<file path="src/rtl/decode_stage.sv">
// decode_stage: RV32I/RV64I instruction decoder with a 2-entry elastic output buffer.
// Decode is purely combinational from the incoming word; the result is captured on
// accept into a main/skid register pair so fetch and execute stay decoupled.
module decode_stage #(
    parameter int XLEN         = 32,
    parameter int ILLEGAL_TRAP = 1
) (
    input  logic            clk,
    input  logic            rst,
    input  logic            flush,
    input  logic            in_valid,
    output logic            in_ready,
    input  logic [31:0]     in_instr,
    input  logic [XLEN-1:0] in_pc,
    output logic            out_valid,
    input  logic            out_ready,
    output logic [XLEN-1:0] out_pc,
    output logic [4:0]      out_rs1,
    output logic [4:0]      out_rs2,
    output logic [4:0]      out_rd,
    output logic [XLEN-1:0] out_imm,
    output logic [3:0]      out_alu_op,
    output logic            out_alusrc,
    output logic            out_load_from_pc,
    output logic            out_reg_write,
    output logic [1:0]      out_wb_src,
    output logic            out_mem_read,
    output logic            out_mem_write,
    output logic [2:0]      out_funct3,
    output logic            out_branch,
    output logic            out_jump,
    output logic            out_jalr,
    output logic            out_illegal
);

    localparam logic [6:0] OPC_LUI    = 7'b0110111;
    localparam logic [6:0] OPC_AUIPC  = 7'b0010111;
    localparam logic [6:0] OPC_JAL    = 7'b1101111;
    localparam logic [6:0] OPC_JALR   = 7'b1100111;
    localparam logic [6:0] OPC_BRANCH = 7'b1100011;
    localparam logic [6:0] OPC_LOAD   = 7'b0000011;
    localparam logic [6:0] OPC_STORE  = 7'b0100011;
    localparam logic [6:0] OPC_OPIMM  = 7'b0010011;
    localparam logic [6:0] OPC_OP     = 7'b0110011;

    localparam logic [3:0] ALU_ADD = 4'd0, ALU_SUB = 4'd1, ALU_SLL = 4'd2, ALU_SLT = 4'd3;
    localparam logic [3:0] ALU_SLTU = 4'd4, ALU_XOR = 4'd5, ALU_SRL = 4'd6, ALU_SRA = 4'd7;
    localparam logic [3:0] ALU_OR = 4'd8, ALU_AND = 4'd9, ALU_PASSB = 4'd10;

    localparam logic [1:0] ST_EMPTY = 2'd0;
    localparam logic [1:0] ST_ONE   = 2'd1;
    localparam logic [1:0] ST_TWO   = 2'd2;

    localparam logic IS_RV64      = (XLEN == 64);
    localparam logic KEEP_ILLEGAL = (ILLEGAL_TRAP != 0);

    typedef struct packed {
        logic [XLEN-1:0] pc;
        logic [4:0]      rs1;
        logic [4:0]      rs2;
        logic [4:0]      rd;
        logic [XLEN-1:0] imm;
        logic [3:0]      alu_op;
        logic            alusrc;
        logic            load_from_pc;
        logic            reg_write;
        logic [1:0]      wb_src;
        logic            mem_read;
        logic            mem_write;
        logic [2:0]      funct3;
        logic            branch;
        logic            jump;
        logic            jalr;
        logic            illegal;
    } entry_t;

    logic [6:0]      opcode;
    logic [2:0]      f3;
    logic [6:0]      f7;
    logic [5:0]      upper6;
    logic [5:0]      shamt;
    logic            shamt_ok;
    logic [XLEN-1:0] imm_i, imm_s, imm_b, imm_u, imm_j, imm_sh;
    logic            legal;
    entry_t          dec;

    assign opcode = in_instr[6:0];
    assign f3     = in_instr[14:12];
    assign f7     = in_instr[31:25];
    assign upper6 = in_instr[31:26];

    // Size casts of signed values sign-extend each immediate to the datapath width.
    assign imm_i  = XLEN'($signed(in_instr[31:20]));
    assign imm_s  = XLEN'($signed({in_instr[31:25], in_instr[11:7]}));
    assign imm_b  = XLEN'($signed({in_instr[31], in_instr[7], in_instr[30:25], in_instr[11:8], 1'b0}));
    assign imm_u  = XLEN'($signed({in_instr[31:12], 12'b0}));
    assign imm_j  = XLEN'($signed({in_instr[31], in_instr[19:12], in_instr[20], in_instr[30:21], 1'b0}));
    assign imm_sh = XLEN'(shamt);

    // Shift amount is 6 bits wide on RV64; on RV32 a set shamt[5] makes the shift illegal.
    generate
        if (XLEN == 64) begin : g_rv64
            assign shamt    = in_instr[25:20];
            assign shamt_ok = 1'b1;
        end else begin : g_rv32
            assign shamt    = {1'b0, in_instr[24:20]};
            assign shamt_ok = ~in_instr[25];
        end
    endgenerate

    // Combinational decode of the incoming word into a buffer entry.
    always_comb begin
        dec    = '0;
        legal  = 1'b1;
        case (opcode)
            OPC_LUI: begin
                dec.rd = in_instr[11:7]; dec.imm = imm_u; dec.alu_op = ALU_PASSB;
                dec.alusrc = 1'b1; dec.reg_write = 1'b1;
            end
            OPC_AUIPC: begin
                dec.rd = in_instr[11:7]; dec.imm = imm_u; dec.alu_op = ALU_ADD;
                dec.alusrc = 1'b1; dec.load_from_pc = 1'b1; dec.reg_write = 1'b1;
            end
            OPC_JAL: begin
                dec.rd = in_instr[11:7]; dec.imm = imm_j; dec.alu_op = ALU_ADD;
                dec.alusrc = 1'b1; dec.load_from_pc = 1'b1; dec.reg_write = 1'b1;
                dec.wb_src = 2'b10; dec.jump = 1'b1;
            end
            OPC_JALR: begin
                dec.rd = in_instr[11:7]; dec.rs1 = in_instr[19:15]; dec.imm = imm_i;
                dec.alu_op = ALU_ADD; dec.alusrc = 1'b1; dec.reg_write = 1'b1;
                dec.wb_src = 2'b10; dec.jalr = 1'b1;
                legal = (f3 == 3'd0);
            end
            OPC_BRANCH: begin
                dec.rs1 = in_instr[19:15]; dec.rs2 = in_instr[24:20]; dec.imm = imm_b;
                dec.alu_op = ALU_SUB; dec.load_from_pc = 1'b1; dec.branch = 1'b1;
                dec.funct3 = f3;
                legal = (f3 != 3'd2) && (f3 != 3'd3);
            end
            OPC_LOAD: begin
                dec.rd = in_instr[11:7]; dec.rs1 = in_instr[19:15]; dec.imm = imm_i;
                dec.alu_op = ALU_ADD; dec.alusrc = 1'b1; dec.reg_write = 1'b1;
                dec.wb_src = 2'b01; dec.mem_read = 1'b1; dec.funct3 = f3;
                legal = (f3 == 3'd3 || f3 == 3'd6) ? IS_RV64 : (f3 != 3'd7);
            end
            OPC_STORE: begin
                dec.rs1 = in_instr[19:15]; dec.rs2 = in_instr[24:20]; dec.imm = imm_s;
                dec.alu_op = ALU_ADD; dec.alusrc = 1'b1; dec.mem_write = 1'b1;
                dec.funct3 = f3;
                legal = (f3 < 3'd3) || (f3 == 3'd3 && IS_RV64);
            end
            OPC_OPIMM: begin
                dec.rd = in_instr[11:7]; dec.rs1 = in_instr[19:15]; dec.imm = imm_i;
                dec.alusrc = 1'b1; dec.reg_write = 1'b1;
                case (f3)
                    3'd0: dec.alu_op = ALU_ADD;
                    3'd1: begin
                        dec.alu_op = ALU_SLL; dec.imm = imm_sh;
                        legal = (upper6 == 6'd0) && shamt_ok;
                    end
                    3'd2: dec.alu_op = ALU_SLT;
                    3'd3: dec.alu_op = ALU_SLTU;
                    3'd4: dec.alu_op = ALU_XOR;
                    3'd5: begin
                        dec.alu_op = in_instr[30] ? ALU_SRA : ALU_SRL; dec.imm = imm_sh;
                        legal = (upper6 == 6'd0 || upper6 == 6'b010000) && shamt_ok;
                    end
                    3'd6: dec.alu_op = ALU_OR;
                    default: dec.alu_op = ALU_AND;
                endcase
            end
            OPC_OP: begin
                dec.rd = in_instr[11:7]; dec.rs1 = in_instr[19:15]; dec.rs2 = in_instr[24:20];
                dec.reg_write = 1'b1;
                case (f3)
                    3'd0: dec.alu_op = in_instr[30] ? ALU_SUB : ALU_ADD;
                    3'd1: dec.alu_op = ALU_SLL;
                    3'd2: dec.alu_op = ALU_SLT;
                    3'd3: dec.alu_op = ALU_SLTU;
                    3'd4: dec.alu_op = ALU_XOR;
                    3'd5: dec.alu_op = in_instr[30] ? ALU_SRA : ALU_SRL;
                    3'd6: dec.alu_op = ALU_OR;
                    default: dec.alu_op = ALU_AND;
                endcase
                legal = (f7 == 7'd0) || (f7 == 7'b0100000 && (f3 == 3'd0 || f3 == 3'd5));
            end
            default: legal = 1'b0;
        endcase
        if (in_instr[1:0] != 2'b11) begin
            legal = 1'b0;
        end
        if (dec.rd == 5'd0) begin
            dec.reg_write = 1'b0;
        end
        // Illegal entries carry only their PC and the flag, so no side effect can leak.
        if (!legal) begin
            dec         = '0;
            dec.illegal = 1'b1;
        end
        dec.pc = in_pc;
    end

    logic [1:0] state_reg, state_next;
    entry_t     main_reg, main_next;
    entry_t     skid_reg, skid_next;
    logic       push, pop;

    assign in_ready  = (state_reg != ST_TWO);
    assign out_valid = (state_reg != ST_EMPTY);
    assign push      = in_valid & in_ready & (~dec.illegal | KEEP_ILLEGAL);
    assign pop       = out_valid & out_ready;

    // Elastic buffer next state: main always holds the oldest entry, skid the younger.
    always_comb begin
        state_next = state_reg;
        main_next  = main_reg;
        skid_next  = skid_reg;
        case (state_reg)
            ST_EMPTY: begin
                if (push) begin
                    main_next  = dec;
                    state_next = ST_ONE;
                end
            end
            ST_ONE: begin
                if (push && pop) begin
                    main_next = dec;
                end else if (push) begin
                    skid_next  = dec;
                    state_next = ST_TWO;
                end else if (pop) begin
                    state_next = ST_EMPTY;
                end
            end
            ST_TWO: begin
                if (pop) begin
                    main_next  = skid_reg;
                    state_next = ST_ONE;
                end
            end
            default: state_next = ST_EMPTY;
        endcase
        if (flush) begin
            state_next = ST_EMPTY;
            main_next  = main_reg;
            skid_next  = skid_reg;
        end
    end

    // Buffer registers; reset clears the payload so outputs read as zero.
    always_ff @(posedge clk) begin
        if (rst) begin
            state_reg <= ST_EMPTY;
            main_reg  <= '0;
            skid_reg  <= '0;
        end else begin
            state_reg <= state_next;
            main_reg  <= main_next;
            skid_reg  <= skid_next;
        end
    end

    assign out_pc           = main_reg.pc;
    assign out_rs1          = main_reg.rs1;
    assign out_rs2          = main_reg.rs2;
    assign out_rd           = main_reg.rd;
    assign out_imm          = main_reg.imm;
    assign out_alu_op       = main_reg.alu_op;
    assign out_alusrc       = main_reg.alusrc;
    assign out_load_from_pc = main_reg.load_from_pc;
    assign out_reg_write    = main_reg.reg_write;
    assign out_wb_src       = main_reg.wb_src;
    assign out_mem_read     = main_reg.mem_read;
    assign out_mem_write    = main_reg.mem_write;
    assign out_funct3       = main_reg.funct3;
    assign out_branch       = main_reg.branch;
    assign out_jump         = main_reg.jump;
    assign out_jalr         = main_reg.jalr;
    assign out_illegal      = main_reg.illegal;

endmodule

</file>
<file path="config.mk">
export PLATFORM = ihp-sg13g2
export DESIGN_NAME = decode_stage
export DESIGN_NICKNAME = d
export VERILOG_FILES = /design/src/rtl/decode_stage.sv
export SDC_FILE = /design/constraint.sdc
export NUM_CORES = 1
export LEC_CHECK = 0
export ABC_AREA = 1
export BUFFER_PORTS_ARGS = -buffer_cell sg13g2_buf_2
export CAP_MARGIN = 25
export CORE_MARGIN = 22
export CORE_UTILIZATION = 40
export CTS_BUF_LIST = sg13g2_buf_8
export DETAILED_ROUTE_END_ITERATION = 10
export SETUP_SLACK_MARGIN = 0.4
export SYNTH_ARGS = -nofsm -noshare
export SYNTH_HDL_FRONTEND = slang
export SYNTH_SLANG_ARGS = --single-unit
</file>
<file path="constraint.sdc">
create_clock -name clk -period 1.7 [get_ports clk]
set_input_delay 0.255 -clock clk [delete_from_list [all_inputs] [get_ports clk]]
set_output_delay 0.255 -clock clk [all_outputs]
set_load 0.02 [all_outputs]
</file>
======== Yosys cells after proc, flatten, opt, wreduce, memory -nomap -nowiden ========
Cells that the tools add are included.
word-level totals
  output and inout bits ................... 99
  flip-flop bits (word level) ............. 196
cells by class
  equal/unequal tests ..................... 29
  bitwise logic cells ..................... 5
  mux-type cells .......................... 36
  reduce and logical (&&, ||, !) cells .... 31
  magnitude comparators ................... 1
operators with widths
  cell                  number
  $mux W97              3
  $pmux W97 S3          1
  $pmux W32 S6          1
  $mux W65              1
  $pmux W4 S7           2
  $mux W32              1
  $eq A7 B6 Y1 const B  4
  $eq A7 B7 Y1 const B  3
  $pmux W4 S4           1
  $mux W5               3
  $eq A7 B5 Y1 const B  2
  $reduce_or A7 Y1      2
  $mux W1               13
  $ne A2 B2 Y1 const B  6
  $reduce_or A3 Y1      4
  $mux W2               5
  $reduce_or A2 Y1      5
  $eq A3 B3 Y1 const B  3
  $reduce_and A4 Y1     2
  $eq A7 B2 Y1 const B  1
  $logic_not A7 Y1      1
  $pmux W1 S7           1
  $eq A3 B2 Y1 const B  2
  $eq A6 B5 Y1 const B  1
  other kinds (22)      34

======== Depth between registers and ports, before layout ========
Gate-level depths: netlist (run 1).
  depth after elaboration ................. 9
  depth in mapped cells ................... 14

======== Worst setup path before layout (run 1) ========
No wires, ideal clock.
  path kind ............................... in2reg
  from .................................... input in_instr[0]
  to ...................................... register main_reg (netlist bit out_rs2[0])
  required time ........................... 1.578 ns
  buffers on the path ..................... 2
  arrival ................................. 1.192 ns
  cell stages on the path ................. 13
  slack ................................... 0.385 ns
  path through ............................ nand2_2 > inv_2 > nand2_2 > nor2_2 > nand2_1 > nor2_2 > nor3_2 > nand2_2 > buf_8 > buf_16 > nand3_1 > nand2b_1 > a21oi_2
between the ends
  longest elaborated chain between the ends .. 7
RTL lines
  element                                     RTL line  RTL
  start: declaration                          13        input logic [31:0] in_instr,
  $eq A7 B6 Y1, or another cell as far along  115       case (opcode)
  $reduce_or A3 Y1 (no line)                  n/a
  $pmux W1 S7                                 115
  $mux W1                                     190       if (in_instr[1:0] != 2'b11) begin
  $mux W65 *                                  197       if (!legal) begin
  $mux W97, on equally long branches          227, 221
  $pmux W97 S3 *                              219       case (state_reg)
  end signal: assignment                      259       main_reg <= main_next;
  end: declaration                            205       entry_t main_reg, main_next;
Mark *: on every way between the ends. The rest lies on a longest branch, timed or not. The select of a mux whose other input is x is not followed.
A chain may end at the register's enable or synchronous reset.

======== Worst setup path in the final report (run 1) ========
  from .................................... register state_reg[1]
  to ...................................... register state_reg[0]
between the ends
  longest elaborated chain between the ends .. 5
RTL lines
  element                                                    RTL line  RTL
  start: declaration                                         204       logic [1:0] state_reg, state_next;
  start signal: assignment                                   258       state_reg <= state_next;
  $ne A2 B2 Y1 / $reduce_bool A2 Y1 (equally long branches)  209, 210
  $and A1 B1 Y1, on equally long branches                    211, 212
  $mux W2 / $logic_and A1 B1 Y1 (equally long branches)      229, 227
  $mux W2 / $ne A2 B2 Y1 (equally long branches)             n/a
  $pmux W2 S3 / $reduce_and A4 Y1 (equally long branches)    n/a
Parallel ways exist; a longest one is shown, timed or not. The select of a mux whose other input is x is not followed.

==> results of run 1 <==
## synth_stat cells, types with 7 or more instances
cell type / count / area [µm²]
nand2_1: 146 / 1060
nand2b_1: 10 / 90.7
inv_1: 67 / 365
nor2_1: 116 / 842
nand3_1: 40 / 363
buf_4: 10 / 145
nor2_2: 8 / 87.1
nor2b_1: 12 / 109
a21oi_2: 7 / 102
buf_2: 16 / 145
o21ai_1: 185 / 1680
a21oi_1: 259 / 2350
nand2_2: 17 / 185
dfrbpq_1: 194 / 9500
buf_8: 12 / 283
buf_1: 60 / 435
## cells in the final DEF (no fill, tap or decap), types with 6 or more instances in the layout
| master | netlist | layout |
|---|---|---|
| nand2_1 | 146 | 140 |
| o21ai_1 | 185 | 185 |
| nor2_1 | 116 | 108 |
| buf_2 | 16 | 219 |
| buf_16 | 1 | 10 |
| buf_1 | 60 | 121 |
| a21oi_1 | 259 | 224 |
| a21oi_2 | 7 | 42 |
| nand2_2 | 17 | 23 |
| inv_2 | 5 | 8 |
| nor2_2 | 8 | 16 |
| dfrbpq_1 | 194 | 192 |
| nand3_1 | 40 | 40 |
| buf_4 | 10 | 23 |
| nor2b_2 | 2 | 8 |
| inv_1 | 67 | 63 |
| nor2b_1 | 12 | 6 |
| nand2b_1 | 10 | 9 |
| tiehi | 1 | 194 |
| buf_8 | 12 | 78 |
## logic make-up (layout without fill, tap and decap cells)
group | Yosys count | in the layout | share of synthesized area
AOI/OAI and AO/OA | 452 | 452 | 0.230
buffers and inverters | 173 | 525 | 0.0824
DFF | 194 | 194 | 0.528
other | 1 | 194 | 0.000403
and+or+nand+nor | 362 | 362 | 0.160
## per-layer routing
layer	vias up	part of all wire	routed length, µm	track usage
Metal5	-	0	0	0
Metal4	0	0.036	1570	0.00133
Metal3	219	0.46	20000	0.142
Metal2	4254	0.51	22200	0.206
Metal1	5018	-	-	-
## final cells by class
class | count | area, µm²
fillers | 2545 | 19900
flip-flops and latches | 194 | 9510
multi-input cells | 814 | 7300
repair buffers | 402 | 4340
tie cells | 194 | 1410
clock buffers | 49 | 1160
inverters | 72 | 423
clock inverters | 2 | 10.9
## power breakdown
part           internal [mW]  switching [mW]
logic                  0.359           0.508
registers               6.38          0.0569
clock network           2.12            1.32
## worst reg2reg max path, stage by stage (launching register included)
cell and delay, ns:
dfrbpq_2 0.21, inv_4 0.04, nand2_2 0.07, nand2_2 0.04
nand3b_1 0.10, buf_1 0.09, buf_1 0.07, buf_2 0.08
buf_2 0.08, buf_2 0.08, buf_1 0.07, buf_1 0.07
buf_2 0.08, buf_2 0.07, buf_1 0.07, buf_2 0.08
a21oi_2 0.05
## stage by stage
stage | hold slack, ns | util
floorplan | 0.269 | -
global placement | 0.280 | 0.484
detailed placement | 0.282 | 0.484
CTS | 0.0686 | 0.518
global route | 0.0555 | 0.549
finish | 0.0956 | 0.549
## worst paths after layout
path / startpoint / to / slack [ns] / depth (start not counted)
worst max register to register: state_reg[1]$_SDFFE_PP0P_ / state_reg[0]$_SDFFE_PP0P_ / 0.26 / 16
worst min register to register: skid_reg[83]$_SDFFE_PP0P_ / skid_reg[83]$_SDFFE_PP0P_ / 0.29 / 2
worst max-delay path: state_reg[1]$_SDFFE_PP0P_ / state_reg[0]$_SDFFE_PP0P_ / 0.26 / 16
worst min-delay path: out_ready / state_reg[1]$_SDFFE_PP0P_ / 0.1 / 2
## what timing repair did
action | in CTS | in global routing
setup endpoints to repair | 155 | 177
setup buffers | 18 | 39
pin swaps | 4 | 44
hold buffers | 0 | 0
gates resized for setup | 46 | 172
==> flow_metrics.tcl, run 1 <==
set metrics [dict create \
    hp-class "in2reg" \
    critPathBufInv 12 \
    drv_slew 0 \
    cp_max_fo 4 \
    first_global_vias 9548 \
    crit_type "reg2reg" \
    final_layout_size_suffix_gt1_frac 0.252 \
    cts_root_buf "buf_8" \
    dr.pass1.iters 4 \
    stdcell_area_um2 24100 \
    placed_cells 1619 \
    synth_area_um2 18000 \
    violations "fanout limit" \
    fin_crit_sh 0.850 \
    ys_warn_count 1 \
    cts_tree "built" \
    routed_via_density 5.50 \
    via_count 9491 \
    stdcell_count 1727 \
    antenna_left 0 \
    ys_seq_area_frac 0.528 \
    taps 0 \
    start_util 0.409 \
    rsz0062_at_grt "yes" \
    synth_area_per_cell_um2 15.2 \
    largest_reg_flops 96 \
    antenna_found_initial 0 \
    dp_hpwl_mm 33.8 \
    timing.fmax_mhz 692 \
    maxCapViolations 0 \
    worstSetupStartpointType "register" \
    grt_max_degree 17 \
    place_ws_ns -0.0112 \
    leakage_nw 1370 \
    finalHoldViolations 0 \
    period_minus_slack_ns 1.44 \
    clk_pin_slew_ns 0.03 \
    tns_ns 0 \
    portBuffers 167 \
    cts.sinks 194 \
    p_per_area_nw_per_um2 445 \
    numCtsBuffers 49 \
    setup_viol 0 \
    wire_per_inst_um 25.3 \
    syn-instance-count 1182 \
    grt_overflow_total 0 \
    path_cells "inv_4, nand2_2, nand2_2, nand3b_1, buf_1, buf_1, buf_2, buf_2, buf_2, buf_1, buf_1, buf_2, buf_2, buf_1, buf_2, a21oi_2" \
    cp_top_family "buffers and inverters" \
    relSlewSlack 0.906 \
    grt_pass1_wl_mm 65.1 \
    worstPathArrival_ns 1.63 \
    fanout_violations 1 \
    syn2layout_area_growth_pct 34.0 \
    required_ns 1.88 \
    nNetsFinal 1796 \
    drc_errors 0 \
    ys_seq_elements 194 \
    worst_slack_ns 0.255 \
    htree_levels 5 \
    status "complete, but fails checks" \
    max_slew.worst_pin.slew_ns 0.235 \
    synthFlopType "dfrbpq_1" \
    clk_latency_ns 0.32 \
    cp_slowest_cell "dfrbpq_2" \
    yosysUniqueCellTypes 26 \
    drt-initial-drc-count 438 \
    grt_use_total 0.0857 \
    coreArea_um2 44000 \
    n_antenna_cell 0 \
    die_w_um 256 \
    cpMostUsedCell "buf_2" \
    clockBufferDepth 3 \
    gp_congestion 0.548 \
    vdd_drop_max_v 0.00795 \
    io_pins 168 \
    row_count 55 \
    dieArea_um2 65600 \
    critPathCaptureType "register" \
    die_h_um 256 \
    drt-total-wl_mm 43.8 \
    dpl_cell_area_um2 21300 \
    slowest_delay_ns 0.21 \
    clock_skew_ns 0.0133 \
    finalPower_mw 10.7 \
]
No activity file was read; power rests on OpenSTA's default activity.
==> inputs of run 2 (changes only) <==
Clock period 1.7 ns to 1.2 ns, I/O delays scaled along.
==> flow_metrics.tcl, run 2 (synthesis results as in run 1) <==
set metrics [dict create \
    status "complete, but fails checks" \
    violations "fanout limit" \
    stdcell_count 1873 \
    multiInputGateArea_um2 7710 \
    htree_levels 5 \
    critPathBufInv 5 \
    gp_congestion 0.523 \
    relSlewSlack 0.891 \
    clkPwrFrac 0.307 \
    leakage_nw 1230 \
    fanout_violations 1 \
    seqPwrFrac 0.582 \
    finalPower_mw 15.9 \
    cp_slowest_cell "dfrbpq_2" \
    final_layout_size_suffix_gt1_frac 0.355 \
    antenna_found_initial 0 \
    critPathCaptureType "register" \
    maxCapViolations 0 \
    path_cells "buf_1, nand2_1, nand3b_1, nor2_2, buf_8, buf_16, buf_16, buf_16, o21ai_1, a21oi_2" \
    placed_cells 1700 \
    die_w_um 256 \
    cts.hold.buffers_added 0 \
    cts.sinks 194 \
    hp-class "in2reg" \
    via_count 10200 \
    portBuffers 167 \
    clk_latency_ns 0.31 \
    n_fill_cell 2063 \
    slowest_delay_ns 0.20 \
    io_pins 168 \
    cpMostUsedCell "buf_16" \
    cp_top_family "buffers and inverters" \
    drc_errors 0 \
    routed_via_density 5.44 \
    drt-total-wl_mm 47.9 \
    largest_reg_flops 96 \
    vdd_drop_max_v 0.0115 \
    grt_use_total 0.0902 \
    grt_pass1_wl_mm 68.4 \
    die_h_um 256 \
    start_util 0.409 \
    clock_skew_ns 0.00762 \
    nNetsFinal 1941 \
    max_slew.worst_pin.slew_ns 0.275 \
    numCtsBuffers 49 \
    dp_hpwl_mm 35.3 \
    first_global_vias 9914 \
    clockBufferDepth 3 \
    dr.pass1.iters 5 \
    finalHoldViolations 0 \
    grt_max_degree 17 \
    antenna_left 0 \
    cts_tree "built" \
    worstPathArrival_ns 1.37 \
    syn2layout_area_growth_pct 62.5 \
    crit_type "reg2reg" \
    cell_internal_pwr_mw 13.0 \
    regArea_um2 9680 \
    wire_per_inst_um 25.6 \
    grt_overflow_total 0 \
    tns_ns 0 \
    whs_ns 0.0918 \
    drt-initial-drc-count 544 \
    layout_common_cells "230 x buf_1, 197 x buf_8, 194 x a21oi_1, 194 x tiehi, 185 x o21ai_1" \
    power.switching_mw 2.80 \
    worstSetupStartpointType "register" \
    taps 0 \
    cts_root_buf "buf_8" \
    period_minus_slack_ns 1.20 \
    setup_viol 0 \
    rsz0062_at_grt "yes" \
    row_count 55 \
    clk_pin_slew_ns 0.03 \
    fin_crit_sh 0.998 \
    dieArea_um2 65600 \
    cp_max_fo 8 \
    n_antenna_cell 0 \
    p_per_area_nw_per_um2 542 \
    final_common_cell "buf_1" \
    power_frac_comb 0.111 \
    drv_slew 0 \
    dpl_cell_area_um2 22900 \
    stdcell_area_um2 29300 \
    coreArea_um2 44000 \
    sw_frac_of_total 0.177 \
    required_ns 1.38 \
    timing.fmax_mhz 835 \
]
==> run 2: layout make-up <==
type / instances / share of cell area
tie cells: 194 / 0.0481
multi-input cells: 814 / 0.263
inverters: 72 / 0.0156
repair buffers: 547 / 0.302
clock buffers: 49 / 0.0395
flip-flops and latches: 194 / 0.331
clock inverters: 3 / 0.000558
==> run 2: stage by stage <==
| stage | utilization | setup WS (ns) |
|---|---|---|
| floorplan | - | -0.0361 |
| global placement | 0.519 | -0.244 |
| detailed placement | 0.520 | -0.253 |
| CTS | 0.612 | 0.0125 |
| global route | 0.665 | -0.105 |
| finish | 0.665 | 0.00272 |
==> run 2: final timing paths <==
kind | slack (ns) | depth (start not counted) | startpoint | endpoint
worst min-delay path | 0.09 | 3 | in_pc[0] | skid_reg[65]$_SDFFE_PP0P_
worst min register to register | 0.29 | 2 | skid_reg[74]$_SDFFE_PP0P_ | skid_reg[74]$_SDFFE_PP0P_
worst max-delay path | 0.003 | 10 | state_reg[1]$_SDFFE_PP0P_ | out_pc[21]$_SDFFE_PP0P_
worst max register to register | 0.003 | 10 | state_reg[1]$_SDFFE_PP0P_ | out_pc[21]$_SDFFE_PP0P_
==> run 2: worst reg2reg max path, stage delays in order (launching register included) <==
cell and delay [ns]:
dfrbpq_2 0.20, buf_1 0.08, nand2_1 0.04, nand3b_1 0.12, nor2_2 0.11, buf_8 0.11
buf_16 0.09, buf_16 0.08, buf_16 0.07, o21ai_1 0.09, a21oi_2 0.08
==> run 2: timing repair <==
item	CTS	global route
pin swaps	61	65
resized for setup	306	195
setup buffers	37	84
endpoints found under the setup margin	286	292
==> run 2: power groups by stage <==
stage	combinational [mW]	sequential, mW	clock, mW
floorplan	0.577	9.29	0
global placement	1.14	9.20	0
detailed placement	1.15	9.21	0
CTS	1.47	9.19	4.90
global route	1.88	9.24	5.16
finish	1.75	9.23	4.87
==> run 2: routing by layer <==
metal / global-route usage / vias up / wire [µm]
Metal1: - / 5314 / -
Metal4: 0.000666 / 0 / 1530
Metal3: 0.139 / 223 / 19900
Metal5: 0 / - / 0
Metal2: 0.231 / 4644 / 26500
==> inputs of run 3 (changes only) <==
Settings changed: RECOVER_POWER set to 100.
==> flow_metrics.tcl, run 3 (synthesis results as in run 1) <==
set metrics [dict create \
    fanout_violations 1 \
    largest_reg_flops 96 \
    power_frac_comb 0.111 \
    regArea_um2 9670 \
    gp_congestion 0.523 \
    slowest_delay_ns 0.20 \
    cts.hold.buffers_added 0 \
    rsz0062_at_grt "yes" \
    placed_cells 1700 \
    grt_pass1_wl_mm 68.4 \
    required_ns 1.38 \
    grt_overflow_total 0 \
    wire_per_inst_um 25.6 \
    drt-total-wl_mm 47.9 \
    dp_hpwl_mm 35.3 \
    drt-initial-drc-count 547 \
    stdcell_area_um2 29300 \
    p_per_area_nw_per_um2 541 \
    dr.pass1.iters 4 \
    worstPathArrival_ns 1.37 \
    nNetsFinal 1941 \
    row_count 55 \
    fin_crit_sh 0.998 \
    vdd_drop_max_v 0.0115 \
    drc_errors 0 \
    dieArea_um2 65600 \
    cts_root_buf "buf_8" \
    taps 0 \
    crit_type "reg2reg" \
    clock_skew_ns 0.00838 \
    multiInputGateArea_um2 7710 \
    status "complete, but fails checks" \
    grt_use_total 0.0902 \
    max_slew.worst_pin.slew_ns 0.277 \
    via_count 10200 \
    finalHoldViolations 0 \
    cts_tree "built" \
    timing.fmax_mhz 835 \
    cpMostUsedCell "buf_16" \
    io_pins 168 \
    violations "fanout limit" \
    coreArea_um2 44000 \
    cts.sinks 194 \
    maxCapViolations 0 \
    power.switching_mw 2.80 \
    dpl_cell_area_um2 22900 \
    final_common_cell "buf_1" \
    leakage_nw 1230 \
    relSlewSlack 0.889 \
    cell_internal_pwr_mw 13.0 \
    die_w_um 256 \
    sw_frac_of_total 0.177 \
    antenna_found_initial 0 \
    n_fill_cell 2068 \
    antenna_left 0 \
    portBuffers 167 \
    routed_via_density 5.42 \
    clockBufferDepth 3 \
    numCtsBuffers 49 \
    syn2layout_area_growth_pct 62.4 \
    first_global_vias 9914 \
    start_util 0.409 \
    clk_pin_slew_ns 0.03 \
    clk_latency_ns 0.31 \
    layout_common_cells "230 x buf_1, 197 x buf_8, 194 x a21oi_1, 194 x tiehi, 185 x o21ai_1" \
    htree_levels 5 \
    critPathCaptureType "register" \
    path_cells "buf_1, nand2_1, nand3b_1, nor2_2, buf_8, buf_16, buf_16, buf_16, o21ai_1, a21oi_2" \
    cp_slowest_cell "dfrbpq_2" \
    period_minus_slack_ns 1.20 \
    hp-class "in2reg" \
    die_h_um 256 \
    cp_max_fo 8 \
    setup_viol 0 \
    grt_max_degree 17 \
    stdcell_count 1873 \
    seqPwrFrac 0.582 \
    drv_slew 0 \
    n_antenna_cell 0 \
    worstSetupStartpointType "register" \
    final_layout_size_suffix_gt1_frac 0.351 \
    clkPwrFrac 0.307 \
]
run 3: worst paths after layout:
check	endpoint	cells past startpoint	slack (ns)	start
min	skid_reg[65]$_SDFFE_PP0P_	3	0.09	in_pc[0]
max reg2reg	out_pc[21]$_SDFFE_PP0P_	10	0.002	state_reg[1]$_SDFFE_PP0P_
max	out_pc[21]$_SDFFE_PP0P_	10	0.002	state_reg[1]$_SDFFE_PP0P_
min reg2reg	skid_reg[74]$_SDFFE_PP0P_	2	0.29	skid_reg[74]$_SDFFE_PP0P_
run 3: power by group through the flow:
stage / Combinational [mW] / Clock (mW) / Sequential, mW
after floorplan: 0.577 / 0 / 9.29
after global placement: 1.14 / 0 / 9.20
after detailed placement: 1.15 / 0 / 9.21
after CTS: 1.47 / 4.90 / 9.19
after global routing: 1.88 / 5.16 / 9.23
final: 1.75 / 4.87 / 9.22
run 3: timing repair:
action                                 4_1_cts  5_1_grt
pin swaps                                   61       65
setup endpoints to repair                  286      292
setup buffers                               37       84
gates resized for setup                    306      195
endpoints found under the hold margin        0        0
run 3: metrics by stage:
stage	power (mW)	setup WS (ns)	hold slack [ns]	utilization	TNS, ns
2_1_floorplan	9.87	-0.0361	0.239	-	-0.365
3_3_place_gp	10.3	-0.244	0.279	0.519	-21.14
3_5_place_dp	10.4	-0.253	0.285	0.520	-22.46
4_1_cts	15.6	0.0125	0.0651	0.612	0
5_1_grt	16.3	-0.105	0.0647	0.665	-6.01
6_report	15.8	0.00191	0.0923	0.665	0
run 3: area by class of cell:
class | instances | share of cell area
Multi-Input combinational cell | 814 | 0.264
Sequential cell | 194 | 0.330
Inverter | 72 | 0.0156
Clock buffer | 49 | 0.0395
Clock inverter | 3 | 0.000558
Timing Repair Buffer | 547 | 0.302
Tie cell | 194 | 0.0481
run 3: per-layer routing:
layer   up-vias  track usage  routed length [µm]
Metal2     4625        0.231               26500
Metal1     5312            -                   -
Metal4        0     0.000666                1570
Metal5        -            0                   0
Metal3      218        0.139               19800
run 3: critical path: cells and delay by family (launching register included):
| family | cells | cell delay, ns |
|---|---|---|
| AOI/OAI and AO/OA | 2 | 0.16 |
| buffers and inverters | 5 | 0.43 |
| and+or+nand+nor | 3 | 0.27 |
| DFF | 1 | 0.20 |
